[src/rtl/pwm_ctrl_pkg.sv]
// Shared state encoding and limits for the PWM breathing sequencer.
package pwm_ctrl_pkg;

  typedef enum logic [1:0] {
    IDLE   = 2'd0,
    UP     = 2'd1,
    DOWN   = 2'd2,
    FINISH = 2'd3
  } state_t;

  localparam int CYC_MIN = 2;

endpackage

[src/rtl/pwm_period_tick.sv]
// Period counter and per-step hold counter; both sit at zero while run is low.
module pwm_period_tick #(
  parameter int WIDTH  = 32,
  parameter int HOLD_W = 16
) (
  input  logic              clk,
  input  logic              rst_n,
  input  logic              run,
  input  logic [WIDTH-1:0]  cyc_l,
  input  logic [HOLD_W-1:0] hold_l,
  output logic              tick,
  output logic              step_ev
);

  logic [WIDTH-1:0]  per_cnt;
  logic [HOLD_W-1:0] hold_cnt;

  assign tick    = run && (per_cnt == (cyc_l - WIDTH'(1)));
  assign step_ev = tick && (hold_cnt == hold_l);

  always_ff @(posedge clk or negedge rst_n) begin
    if (!rst_n) begin
      per_cnt  <= '0;
      hold_cnt <= '0;
    end else if (!run) begin
      per_cnt  <= '0;
      hold_cnt <= '0;
    end else begin
      per_cnt <= tick ? '0 : per_cnt + WIDTH'(1);
      if (tick) begin
        hold_cnt <= step_ev ? '0 : hold_cnt + HOLD_W'(1);
      end
    end
  end

endmodule

[src/rtl/pwm_breath_ctrl.sv]
// Breathing-ramp sequencer driving en/cycle/duty of a pwm instance.
// State | meaning: IDLE wait for start; UP duty rising; DOWN duty falling; FINISH one-cycle done.
module pwm_breath_ctrl
  import pwm_ctrl_pkg::*;
#(
  parameter int WIDTH  = 32,
  parameter int HOLD_W = 16
) (
  input  logic              clk,
  input  logic              rst_n,
  input  logic              start,
  input  logic              stop,
  input  logic              loop,
  input  logic [WIDTH-1:0]  cfg_cycle,
  input  logic [WIDTH-1:0]  cfg_step,
  input  logic [HOLD_W-1:0] cfg_hold,
  output logic              pwm_en,
  output logic [WIDTH-1:0]  pwm_cycle,
  output logic [WIDTH-1:0]  pwm_duty,
  output logic              busy,
  output logic              done
);

  state_t            state, state_n;
  logic [WIDTH-1:0]  cyc_l, step_l, duty_q, duty_n;
  logic [HOLD_W-1:0] hold_l;
  logic              loop_l;
  logic              stop_req, stop_req_n;
  logic              run, tick, step_ev, accept;
  logic [WIDTH:0]    up_sum;

  assign run    = (state == UP) || (state == DOWN);
  assign accept = (state == IDLE) && start && !stop &&
                  (cfg_cycle >= WIDTH'(CYC_MIN)) && (cfg_step != '0);
  assign up_sum = {1'b0, duty_q} + {1'b0, step_l};

  pwm_period_tick #(
    .WIDTH  (WIDTH),
    .HOLD_W (HOLD_W)
  ) u_tick (
    .clk     (clk),
    .rst_n   (rst_n),
    .run     (run),
    .cyc_l   (cyc_l),
    .hold_l  (hold_l),
    .tick    (tick),
    .step_ev (step_ev)
  );

  always_comb begin
    state_n    = state;
    duty_n     = duty_q;
    stop_req_n = stop_req;
    unique case (state)
      IDLE: begin
        if (accept) begin
          state_n    = UP;
          duty_n     = '0;
          stop_req_n = 1'b0;
        end
      end
      UP, DOWN: begin
        if (stop) stop_req_n = 1'b1;
        // A pending stop is honoured on the very next period boundary, ahead of any step.
        if (tick && (stop_req || stop)) begin
          duty_n  = '0;
          state_n = FINISH;
        end else if (step_ev) begin
          if (state == UP) begin
            if (up_sum >= {1'b0, cyc_l}) begin
              duty_n  = cyc_l;
              state_n = DOWN;
            end else begin
              duty_n = up_sum[WIDTH-1:0];
            end
          end else if (duty_q <= step_l) begin
            duty_n  = '0;
            state_n = loop_l ? UP : FINISH;
          end else begin
            duty_n = duty_q - step_l;
          end
        end
      end
      FINISH: begin
        state_n    = IDLE;
        duty_n     = '0;
        stop_req_n = 1'b0;
      end
      default: begin
        state_n = IDLE;
        duty_n  = '0;
      end
    endcase
  end

  always_ff @(posedge clk or negedge rst_n) begin
    if (!rst_n) begin
      state    <= IDLE;
      duty_q   <= '0;
      stop_req <= 1'b0;
      cyc_l    <= '0;
      step_l   <= '0;
      hold_l   <= '0;
      loop_l   <= 1'b0;
    end else begin
      state    <= state_n;
      duty_q   <= duty_n;
      stop_req <= stop_req_n;
      if (accept) begin
        cyc_l  <= cfg_cycle;
        step_l <= cfg_step;
        hold_l <= cfg_hold;
        loop_l <= loop;
      end
    end
  end

  assign busy      = run;
  assign pwm_en    = run;
  assign done      = (state == FINISH);
  assign pwm_duty  = duty_q;
  assign pwm_cycle = cyc_l;

endmodule
[config.mk]
export PLATFORM = ihp-sg13g2
export DESIGN_NAME = pwm_breath_ctrl
export DESIGN_NICKNAME = d
export VERILOG_FILES = /design/src/rtl/pwm_ctrl_pkg.sv /design/src/rtl/pwm_period_tick.sv /design/src/rtl/pwm_breath_ctrl.sv
export SDC_FILE = /design/constraint.sdc
export NUM_CORES = 1
export LEC_CHECK = 0
export ABC_AREA = 1
export BUFFER_PORTS_ARGS = -buffer_cell sg13g2_buf_4
export CAP_MARGIN = 30
export CORE_MARGIN = 20
export CORE_UTILIZATION = 60
export DETAILED_ROUTE_END_ITERATION = 10
export PLACE_DENSITY = 0.93
export SLEW_MARGIN = 40
export SYNTH_ARGS = -nofsm -noshare
export SYNTH_HDL_FRONTEND = slang
export SYNTH_SLANG_ARGS = --single-unit
[constraint.sdc]
create_clock -name clk -period 4.3 [get_ports clk]
set_clock_uncertainty 0.05 [all_clocks]
set_input_delay 0.645 -clock clk [delete_from_list [all_inputs] [get_ports clk]]
set_output_delay 0.645 -clock clk [all_outputs]
set_load 0.005 [all_outputs]
Yosys cells after proc, flatten, opt, wreduce, memory -nomap -nowiden
Index checks and enable logic that the tools add are counted.
{"block": "totals", "reg_bits": 164, "inputBits": 85, "output_inout_bits": 67, "elab_cells": 67}
{"block": "classes", "add_sub_neg": 5, "order_cmp": 3, "n_eq_ne": 11, "n_mux": 23, "n_reduce_logical": 16}
{"operator": "two-way mux 32 bit", "n": 8}
{"operator": "one-hot mux 32 bit (3 select lines)", "n": 1}
{"operator": "two-way mux 16 bit", "n": 3}
{"operator": "adder 32 x 32 -> 33 bit", "n": 1}
{"operator": ">= comparator 33 x 32 -> 1 bit", "n": 1}
{"operator": "adder 32 x 1 -> 32 bit (second input constant)", "n": 1}
{"operator": "== test 32 bit", "n": 1}
{"operator": ">= comparator 32 x 2 -> 1 bit (second input constant)", "n": 1}
{"operator": "less-or-equal comparator 32 bit", "n": 1}
{"operator": "nonzero test 32 bit", "n": 1}
{"operator": "subtractor 32 x 1 -> 32 bit (second input constant)", "n": 1}
{"operator": "subtractor 32 bit", "n": 1}
{"operator": "adder 16 x 1 -> 16 bit (second input constant)", "n": 1}
{"operator": "== test 16 bit", "n": 1}
{"operator": "two-way mux 2 bit", "n": 7}
{"operator": "inequality test 4 bit (second input constant)", "n": 2}
{"operator": "logical AND 1 bit", "n": 7}
{"operator": "inequality test 2 bit (second input constant)", "n": 3}
{"operator": "one-hot mux 2 bit (3 select lines)", "n": 1}
{"operator": "== test 2 bit (second input constant)", "n": 2}
{"operator": "AND reduction 2 bit", "n": 2}
{"operator": "AND reduction 4 bit", "n": 1}
{"operator": "inequality test 3 x 2 -> 1 bit (second input constant)", "n": 1}
{"operator": "one-hot mux 1 bit (3 select lines)", "n": 1}
{"operator": "other kinds (6)", "n": 8}

Longest topological paths before layout
Gate-level depths: netlist of the first run.
{"block": "depth", "ltp_word": 7, "ltp_mapped": 57, "ltp_nobuf": 54}

By module
From an unflattened synthesis of the first run, not the netlist that was laid out.
{"block": "hier_totals", "hier_cells": 1675, "hier_area_um2": 21654.3}
{"mod": "pwm_breath_ctrl", "n_inst": 1, "cells_each": 1182, "area_per_inst_um2": 15002.7, "seq_area_each_um2": 5682.7}
{"mod": "pwm_period_tick", "n_inst": 1, "cells_each": 493, "area_per_inst_um2": 6651.6, "seq_area_each_um2": 2351.5}

Worst setup path after synthesis of the first run
Ideal clock, no wire load.
{"block": "synth_timing", "path_type": "flip-flop to flip-flop", "start": "reg cyc_l[1] (netlist: pwm_cycle[1])", "end": "reg duty_q[27] (netlist: pwm_duty[27])", "arrival_ns": 3.527, "setup_slack_ns": 0.606, "stages_incl_launch_ff": 54, "path_buffers": 2, "synth_period_minus_slack_ns": 3.694, "path_cell_list": "dfrbpq_1 -> nor2_2 -> nand2_2 -> nor2_2 -> inv_2 -> nor2_2 -> inv_1 -> nor2_2 -> inv_2 -> nor2_2 -> inv_2 -> nor2_2 -> inv_1 -> nor2_2 -> inv_2 -> nor2_2 -> inv_2 -> nor2_2 -> (+18 left out) -> nand2_2 -> nor2_2 -> nand3_1 -> nand2_1 -> xnor2_1 -> nand4_1 -> nand2_2 -> inv_2 -> nor2_2 -> nand2b_1 -> nand2_2 -> buf_4 -> inv_4 -> nand2_2 -> inv_4 -> buf_16 -> nand2_2 -> nand2_2"}
{"block": "synth_via", "elab_chain_cells": 6}
{"element": "start, declared", "line_no": "pwm_breath_ctrl.sv:25", "rtl": "logic [WIDTH-1:0] cyc_l, step_l, duty_q, duty_n;"}
{"element": "start signal, assigned", "line_no": "pwm_breath_ctrl.sv:110", "rtl": "cyc_l <= cfg_cycle;"}
{"element": "subtractor 32 x 1 -> 32 bit or >= comparator 33 x 32 -> 1 bit (tied branches)", "line_no": "pwm_period_tick.sv:18, pwm_breath_ctrl.sv:70"}
{"element": "== test 32 bit or two-way mux 32 bit (tied branches)", "line_no": "pwm_period_tick.sv:18, pwm_breath_ctrl.sv:70"}
{"element": "logical AND 1 bit or two-way mux 32 bit (tied branches)", "line_no": "pwm_period_tick.sv:18, pwm_breath_ctrl.sv:69"}
{"element": "logical AND 1 bit (tied with other cells)", "line_no": "pwm_breath_ctrl.sv:65", "rtl": "if (tick && (stop_req || stop)) begin"}
{"element": "two-way mux 32 bit or inequality test 3 x 2 -> 1 bit (tied branches)"}
{"element": "one-hot mux 32 bit (3 select lines) or AND reduction 2 bit (tied branches)"}
{"element": "end signal, assigned", "line_no": "pwm_breath_ctrl.sv:107", "rtl": "duty_q <= duty_n;"}
{"element": "end, declared", "line_no": "pwm_breath_ctrl.sv:25"}
Several ways; a longest one is shown, not always the timed one. The select of a mux whose other input is x is not followed.
A chain may end at the register's enable or synchronous reset.

Worst setup path after layout of the first run
{"block": "layout_timing", "start": "reg cyc_l[2] (netlist: pwm_cycle[2])", "end": "reg duty_q[6] (netlist: pwm_duty[6])"}
The elaborated chain is that of the path after synthesis.

==> flow_summary.toml, run 1 <==
[sta]
slew_headroom = 0.726
setup_tns_ns = -2.36
drv_slew = 0
rsz0062_at_grt = "yes"
max_slew.worst_pin.slew_ns = 0.688
setup_ws_ns = -0.129
finalCriticalPeriod_ns = 4.43
fin_crit_sh = 1.03
finalHoldViolCount = 0
clock.fmax_mhz = 226
drv_fanout = 1
worst_hold_slack_ns = 0.260
setup_viol = 35

[clocking]
clk_latency_ns = 0.38
postCtsHoldBufs = 0
cts_tree = "built"
root_buffer = "buf_8"
cts_num_sinks = 164
cts_buffer_depth = 3
cts_buffers = 49
clk_pin_slew_ns = 0.03
cts_max_level = 5

[global_routing]
grt_max_degree = 17
grt_use_total = 0.133
antenna_found_initial = 0
grt-ovfl-total = 0
grt_pass1_wl_um = 79500
grt_pass1_vias = 11500

[placement]
dp.final_hpwl_um = 40100
port_buffers = 151
placed_area_mm2 = 0.0230
dp_slack_ns = -0.238
dp_cells = 1811
routabilityCongestion = 0.551

[die]
fp.dieW_um = 226
num_rows = 48
coreArea_mm2 = 0.0337
pin_count = 152
die_height_um = 226
start_util = 0.617
dieArea_mm2 = 0.0511
nWellTaps = 0

[finish]
layout_common_cells = "nand2_1, nor2_1, inv_1"
final_area_mm2 = 0.0255
fin_cells = 1938
nets = 2021
drive_above_1_share = 0.195
final_common_cell = "nand2_1"
fillCellCount = 1343
area_delta_synth_final_pct = 22.5
antenna_cells = 0
final_util = 0.755

[worst_setup_path]
r2r_cells = 46
critPathMaxFanout = 8
max_stage_delay_ns = 0.22
rrSetupSlack_ns = -0.13
critPathTopFamily = "simple AND/OR/NAND/NOR gates"
worstReg2RegEnd = "pwm_duty[6]"
critPathSlowestCell = "nand4_1"
start_kind = "flip-flop"
worstReg2RegStart = "pwm_cycle[2]"
critPathCaptureType = "flip-flop"
critPathKind = "reg -> reg"
crit_top_cell = "inv_2"
worstSetupStartpoint = "pwm_cycle[2]"
cp.depth = 46
worst-path-buf-inv = 18
crit_end = "pwm_duty[6]"
crit_required_ns = 4.49
arrival_ns = 4.62

[logic_synthesis]
yosysSeqAreaShare = 0.386
synthesis.nets = 1691
yosysWarnings = 1
synth_flop_cell = "dfrbpq_1"
synth.cell_area_mm2 = 0.0208
netlist_instances = 1606
syn_avg_cell_area_um2 = 12.9
ys_ff_latch = 164
synth.distinct_cells = 33

[status]
failed_checks = "max-fanout violations, negative setup slack"
status = "finished with violations"

[detailed_routing]
ant_nets = 0
num_vias = 12700
drc = 0
firstDrtPassIters = 5
drt-total-wl_um = 56700
viasPerCell = 6.55
drt-wirelength-per-cell_um = 29.2
drt_iter0_drc = 1123

[power]
cellLeakagePower_nw = 737
ir_worst_vdd_mv = 4.96
p_total_mw = 3.71
powerDensity_mw_per_mm2 = 146

[worst_hold_path]
hold_class = "reg -> reg"

[run]
maxCapViolCount = 0
==> metal layers <==
layer	vias up	wire length (µm)	GRT usage
Metal3	970	22800	0.199
Metal5	-	140	0
Metal4	28	7290	0.0116
Metal2	5829	26500	0.339
Metal1	5875	-	-
==> cell type report <==
type	instances	area, µm²	share of cell area
multi-input combinational	1170	10900	0.429
sequential	164	8050	0.316
timing repair buffer	327	3680	0.144
clock buffer	49	1500	0.0591
inverter	224	1280	0.0505
clock inverter	4	21.8	0.000855
==> synth_stat cells (all sizes together), types with 20 or more instances <==
cell      n  area (µm²)
nand3    88         798
inv     224        1270
a21oi   137        1250
nor2b    20         181
nor4     21         229
xnor2   109        1580
nand2   324        2550
buf      48         717
dfrbpq  164        8030
o21ai    47         426
nor3     51         470
nor2    284        2170
==> flip-flops by register name, indices dropped and copies added (netlist names) <==
signal and flops:
u_tick.hold_cnt 16, stop_req 1, hold_l 16, pwm_cycle 32, step_l 32, u_tick.per_cnt 32
pwm_duty 32, state 2, loop_l 1
==> kinds of logic after synthesis <==
family                    share of synthesized area
buffers and inverters                        0.0956
AOI/OAI and AO/OA                            0.0910
DFF                                           0.386
and+or+nand+nor                               0.332
xor gates and xnor gates                     0.0817
muxes                                        0.0131
==> timing repair <==
action | CTS | global route
setup endpoints to repair | 62 | 78
pin swaps | 9 | 26
gates resized for setup | 19 | 61
setup buffers | 18 | 57
==> how the worst min path moves through the flow <==
stage                      startpoint           endpoint  cells after the start
detailed placement         hold_l[12]         hold_l[12]                      2
CTS                 u_tick.per_cnt[0]  u_tick.per_cnt[0]                      1
global route        u_tick.per_cnt[0]  u_tick.per_cnt[0]                      1
finish              u_tick.per_cnt[0]  u_tick.per_cnt[0]                      1
floorplan           u_tick.per_cnt[0]  u_tick.per_cnt[0]                      1
global placement             stop_req           stop_req                      2
==> where the power goes <==
group | internal (mW) | switching (mW)
Sequential | 1.98 | 0
Combinational | 0.0402 | 0.0404
Clock | 1.11 | 0.545
Note: power is estimated with default switching activity, not from simulation.
==> inputs of run 2 (changes only) <==
CORE_UTILIZATION = 54   (was 60)
PLACE_DENSITY = 0.88   (was 0.93)
SYNTH_HIERARCHICAL = 1   (was unset)
clock period = 3.85 ns   (was 4.3 ns; I/O delays follow)
==> run 2 against run 1 <==
The run ends with max-fanout violations unresolved. Setup slack better by 0.23 ns. Die area rose by 13%. Sequential share of layout area fell by 0.50 points. Critical path depth is 20 lower. Critical path type unchanged. Critical endpoint is now pwm_duty[7]. Largest cell class unchanged. Largest power group is now combinational cells.
==> flow_summary.toml, run 2 <==
[power]
cellLeakagePower_nw = 1030
powerDensity_mw_per_mm2 = 434
ir_worst_vdd_mv = 24.5

[finish]
final_util = 0.659
area_delta_synth_final_pct = 19.4
seq_area_mm2 = 0.00804
fillCellCount = 1923
antenna_cells = 0
final_common_cell = "nand2_1"
layout_common_cells = "nand2_1, inv_1, nor2_1"
nets = 2045
drive_above_1_share = 0.199
multi_input_area_mm2 = 0.0117

[detailed_routing]
num_vias = 12300
firstDrtPassIters = 5
drt-wirelength-per-cell_um = 26.4
ant_nets = 0
drt-total-wl_um = 51700
wl_metal4_um = 5030
viasPerCell = 6.29
drt-metal2-wl_um = 25700
drt_iter0_drc = 906
drc = 0
metal3_length_um = 20900

[placement]
port_buffers = 151
dp.final_hpwl_um = 40600
routabilityCongestion = 0.551
dp_slack_ns = 0.149

[status]
failed_checks = "max-fanout violations"
status = "finished with violations"

[sta]
setup_ws_ns = 0.104
max_slew.worst_pin.slew_ns = 0.488
clock.fmax_mhz = 267
rsz0062_at_grt = "yes"
finalHoldViolCount = 0
finalCriticalPeriod_ns = 3.75
setup_viol = 0
slew_headroom = 0.805
drv_slew = 0
setup_tns_ns = 0
drv_fanout = 1
fin_crit_sh = 0.973

[worst_setup_path]
critPathCaptureType = "flip-flop"
arrival_ns = 3.94
crit_required_ns = 4.05
start_kind = "flip-flop"
critPathMaxFanout = 8
critPathSlowestCell = "nand4_1"
max_stage_delay_ns = 0.26
critPathKind = "reg -> reg"

[clocking]
cts_tree = "built"
root_buffer = "buf_8"
cts_buffer_depth = 3
postCtsHoldBufs = 0
cts_max_level = 5
clk_latency_ns = 0.37
clk_pin_slew_ns = 0.03
cts_buffers = 49
cts_num_sinks = 164

[worst_hold_path]
hold_class = "reg -> reg"

[die]
nWellTaps = 0
fp.dieW_um = 240
dieArea_mm2 = 0.0577
die_height_um = 240
start_util = 0.552
pin_count = 152
coreArea_mm2 = 0.0392
num_rows = 52

[logic_synthesis]
synth.distinct_cells = 32
synthTopCellsByCount = "nand2_1, inv_1, nor2_1"
synth_flop_cell = "dfrbpq_1"
yosysSeqAreaShare = 0.371
yosys-top-cells-area = "dfrbpq_1, nand2_1, nor2_1"
yosysMostFrequentCell = "nand2_1"
netlist_instances = 1675
synth_top_area_frac = 0.371
ys_ff_latch = 164
yosysWarnings = 4
synth_area_leader_cell = "dfrbpq_1"
synthesis.nets = 1760
synth.cell_area_mm2 = 0.0217
syn_avg_cell_area_um2 = 12.9

[global_routing]
antenna_found_initial = 0
grt_use_total = 0.114
grt-ovfl-total = 0
grt_pass1_vias = 11400
grt_pass1_wl_um = 77800
grt_max_degree = 17

[run]
maxCapViolCount = 0
==> run 2: cell count changes in the layout (fill, tap and decap cells not counted), moves of 29 or more <==
cell     previous run  this run
buf_1             154       118
nor3_1             49        20
nand2_1           248       312
nor3_2              2        35
xnor2_1           109        78
==> run 2: worst paths after layout <==
check | cells after the start | slack (ns) | end | startpoint
worst max register to register | 26 | 0.10 | pwm_duty[7] | pwm_cycle[1]
worst min-delay path | 2 | 0.25 | stop_req | stop_req
max in group asynchronous | 5 | 2.24 | step_l[11] | rst_n
worst max-delay path | 26 | 0.10 | pwm_duty[7] | pwm_cycle[1]
worst min register to register | 2 | 0.25 | stop_req | stop_req
min in group asynchronous | 1 | 0.40 | pwm_cycle[12] | rst_n
==> run 2: per-stage QoR <==
step,hold slack [ns],cells,total power [mW],cell area [µm²]
floorplan,0.217,1675,7.59,21700
CTS,0.249,1931,10.9,25500
detailed placement,0.240,1878,8.99,24000
global placement,0.232,1878,8.80,24000
finish,0.248,1962,11.2,25900
global route,0.257,1962,11.9,25900
==> run 2: logic make-up (layout without fill, tap and decap cells) <==
group                     count (synthesis)  after routing  share of synthesized area
xor gates and xnor gates                114            114                     0.0764
DFF                                     164            164                      0.371
AOI/OAI and AO/OA                       247            247                      0.111
and+or+nand+nor                         838            838                      0.328
muxes                                    25             25                     0.0209
buffers and inverters                   287            574                     0.0922
==> run 2: critical path: cells and delay by family (launching register included) <==
kind,cells,cell delay [ns]
compound gates,2,0.22
simple gates,21,2.72
buf+inv,3,0.43
flops,1,0.18
==> run 2: report_power, final <==
| part | internal [mW] | switching, mW | total (mW) |
|---|---|---|---|
| clock network | 1.24 | 0.589 | 1.82 |
| logic | 2.29 | 3.48 | 5.77 |
| registers | 3.15 | 0.493 | 3.64 |
==> run 2: metal layers <==
metal,vias to the layer above,GRT usage,part of all wire
Metal5,-,0,0.0018
Metal4,15,0.0134,0.097
Metal3,651,0.165,0.40
Metal2,5618,0.295,0.50
Metal1,6051,-,-
==> run 2: repair_timing <==
item | 4_1_cts | 5_1_grt
setup endpoints to repair | 0 | 38
hold endpoints to repair | 0 | 0
setup buffers | 0 | 31
resized for setup | 0 | 36
==> run 2: cell type report <==
cell class	instances	share of cell area
Multi-Input combinational cell	1224	0.453
Inverter	238	0.0512
Sequential cell	164	0.311
Clock inverter	4	0.000842
Timing Repair Buffer	283	0.126
Clock buffer	49	0.0582
==> inputs of run 3 (changes only) <==
CORE_MARGIN = 18   (was 20)
==> run 3 against run 2 <==
The run still ends with max-fanout violations unresolved. Maximum frequency increased by 0.30%. Hold slack got worse by 0.0049 ns. First-iteration DRC count increased by 10%. Register-to-register slack about the same. Setup slack improved by 0.011 ns. Critical path type unchanged. Flip-flop and latch count unchanged. Critical endpoint is now pwm_duty[20]. Global-route usage increased by 0.23 points. Critical path depth increased by 12.
==> flow_summary.toml, run 3 (synthesis gave the netlist of run 2 again) <==
[detailed_routing]
drt_iter0_drc = 998
firstDrtPassIters = 7
wl_metal4_um = 5080
drc = 0
drt-wirelength-per-cell_um = 26.1
num_vias = 12300
metal3_length_um = 21000
drt-total-wl_um = 51600
viasPerCell = 6.23
ant_nets = 0
drt-metal2-wl_um = 25500

[finish]
area_delta_synth_final_pct = 19.6
fillCellCount = 1873
nets = 2058
antenna_cells = 0
layout_common_cells = "nand2_1, inv_1, nor2_1"
drive_above_1_share = 0.195
final_common_cell = "nand2_1"
final_util = 0.660

[sta]
rsz0062_at_grt = "yes"
max_slew.worst_pin.slew_ns = 0.424
drv_slew = 0
slew_headroom = 0.831
setup_viol = 0
finalHoldViolCount = 0
setup_ws_ns = 0.115
fin_crit_sh = 0.970
worst_hold_slack_ns = 0.243
clock.fmax_mhz = 268
finalCriticalPeriod_ns = 3.74
drv_fanout = 1

[status]
status = "finished with violations"
failed_checks = "max-fanout violations"

[die]
die_height_um = 236
coreArea_mm2 = 0.0392
dieArea_mm2 = 0.0558
fp.dieW_um = 236
pin_count = 152
start_util = 0.552
nWellTaps = 0
num_rows = 52

[worst_setup_path]
r2r_cells = 38
critPathKind = "reg -> reg"
start_kind = "flip-flop"
crit_required_ns = 4.05
critPathSlowestCell = "dfrbpq_2"
max_stage_delay_ns = 0.25
crit_top_cell = "buf_1"
arrival_ns = 3.93
critPathMaxFanout = 8
critPathCaptureType = "flip-flop"

[clocking]
cts_buffer_depth = 3
root_buffer = "buf_8"
clk_pin_slew_ns = 0.03
cts_num_sinks = 164
cts_max_level = 5
clk_latency_ns = 0.38
cts_tree = "built"
postCtsHoldBufs = 0
cts_buffers = 49

[worst_hold_path]
whs_path_depth = 2
hold_class = "reg -> reg"

[run]
maxCapViolCount = 0

[global_routing]
grt-ovfl-total = 0
grt_max_degree = 17
grt_use_total = 0.117
antenna_found_initial = 0
grt_pass1_wl_um = 76400
grt_pass1_vias = 11400

[placement]
port_buffers = 151
dp.final_hpwl_um = 40300
routabilityCongestion = 0.557
dp_slack_ns = 0.0764
[run 3: per-stage QoR]
stage	instances	area [µm²]	setup TNS [ns]
after global placement	1874	23900	0
after global routing	1975	25900	-1.48
after floorplan	1675	21700	0
after detailed placement	1874	23900	0
final	1975	25900	0
after CTS	1927	25500	0
[run 3: worst paths after layout]
path | start | endpoint | slack [ns]
setup / recovery | pwm_duty[2] | pwm_duty[20] | 0.11
hold / removal | stop_req | stop_req | 0.24
setup reg to reg | pwm_duty[2] | pwm_duty[20] | 0.11
hold reg to reg | stop_req | stop_req | 0.24
max in group asynchronous | rst_n | pwm_cycle[6] | 2.37
min in group asynchronous | rst_n | u_tick/per_cnt[10] | 0.52
[run 3: what timing repair did]
item                                    4_1_cts  5_1_grt
setup buffers                                 0       48
resized for setup                             0       30
endpoints found under the setup margin        0       46
[run 3: metal layers]
metal	share of wire	track usage
Metal2	0.49	0.300
Metal5	0.00021	0
Metal4	0.098	0.00594
Metal3	0.41	0.175
[run 3: area by class of cell]
type | instances | area, µm² | area share
Sequential cell | 164 | 8040 | 0.310
Clock buffer | 49 | 1500 | 0.0581
Clock inverter | 4 | 21.8 | 0.000840
Multi-Input combinational cell | 1224 | 11700 | 0.450
Inverter | 238 | 1320 | 0.0511
Timing Repair Buffer | 296 | 3350 | 0.129
[run 3: critical path, delay by kind of cell (launching register included)]
family | cells | cell delay [ns]
AOI/OAI and AO/OA | 2 | 0.20
and+or+nand+nor | 6 | 0.77
buffers and inverters | 29 | 2.19
DFF | 1 | 0.25
xor gates and xnor gates | 1 | 0.16
Power of run 3 is not shown: default switching activity piles up to over one toggle a cycle in this logic, so the estimate is an artifact.
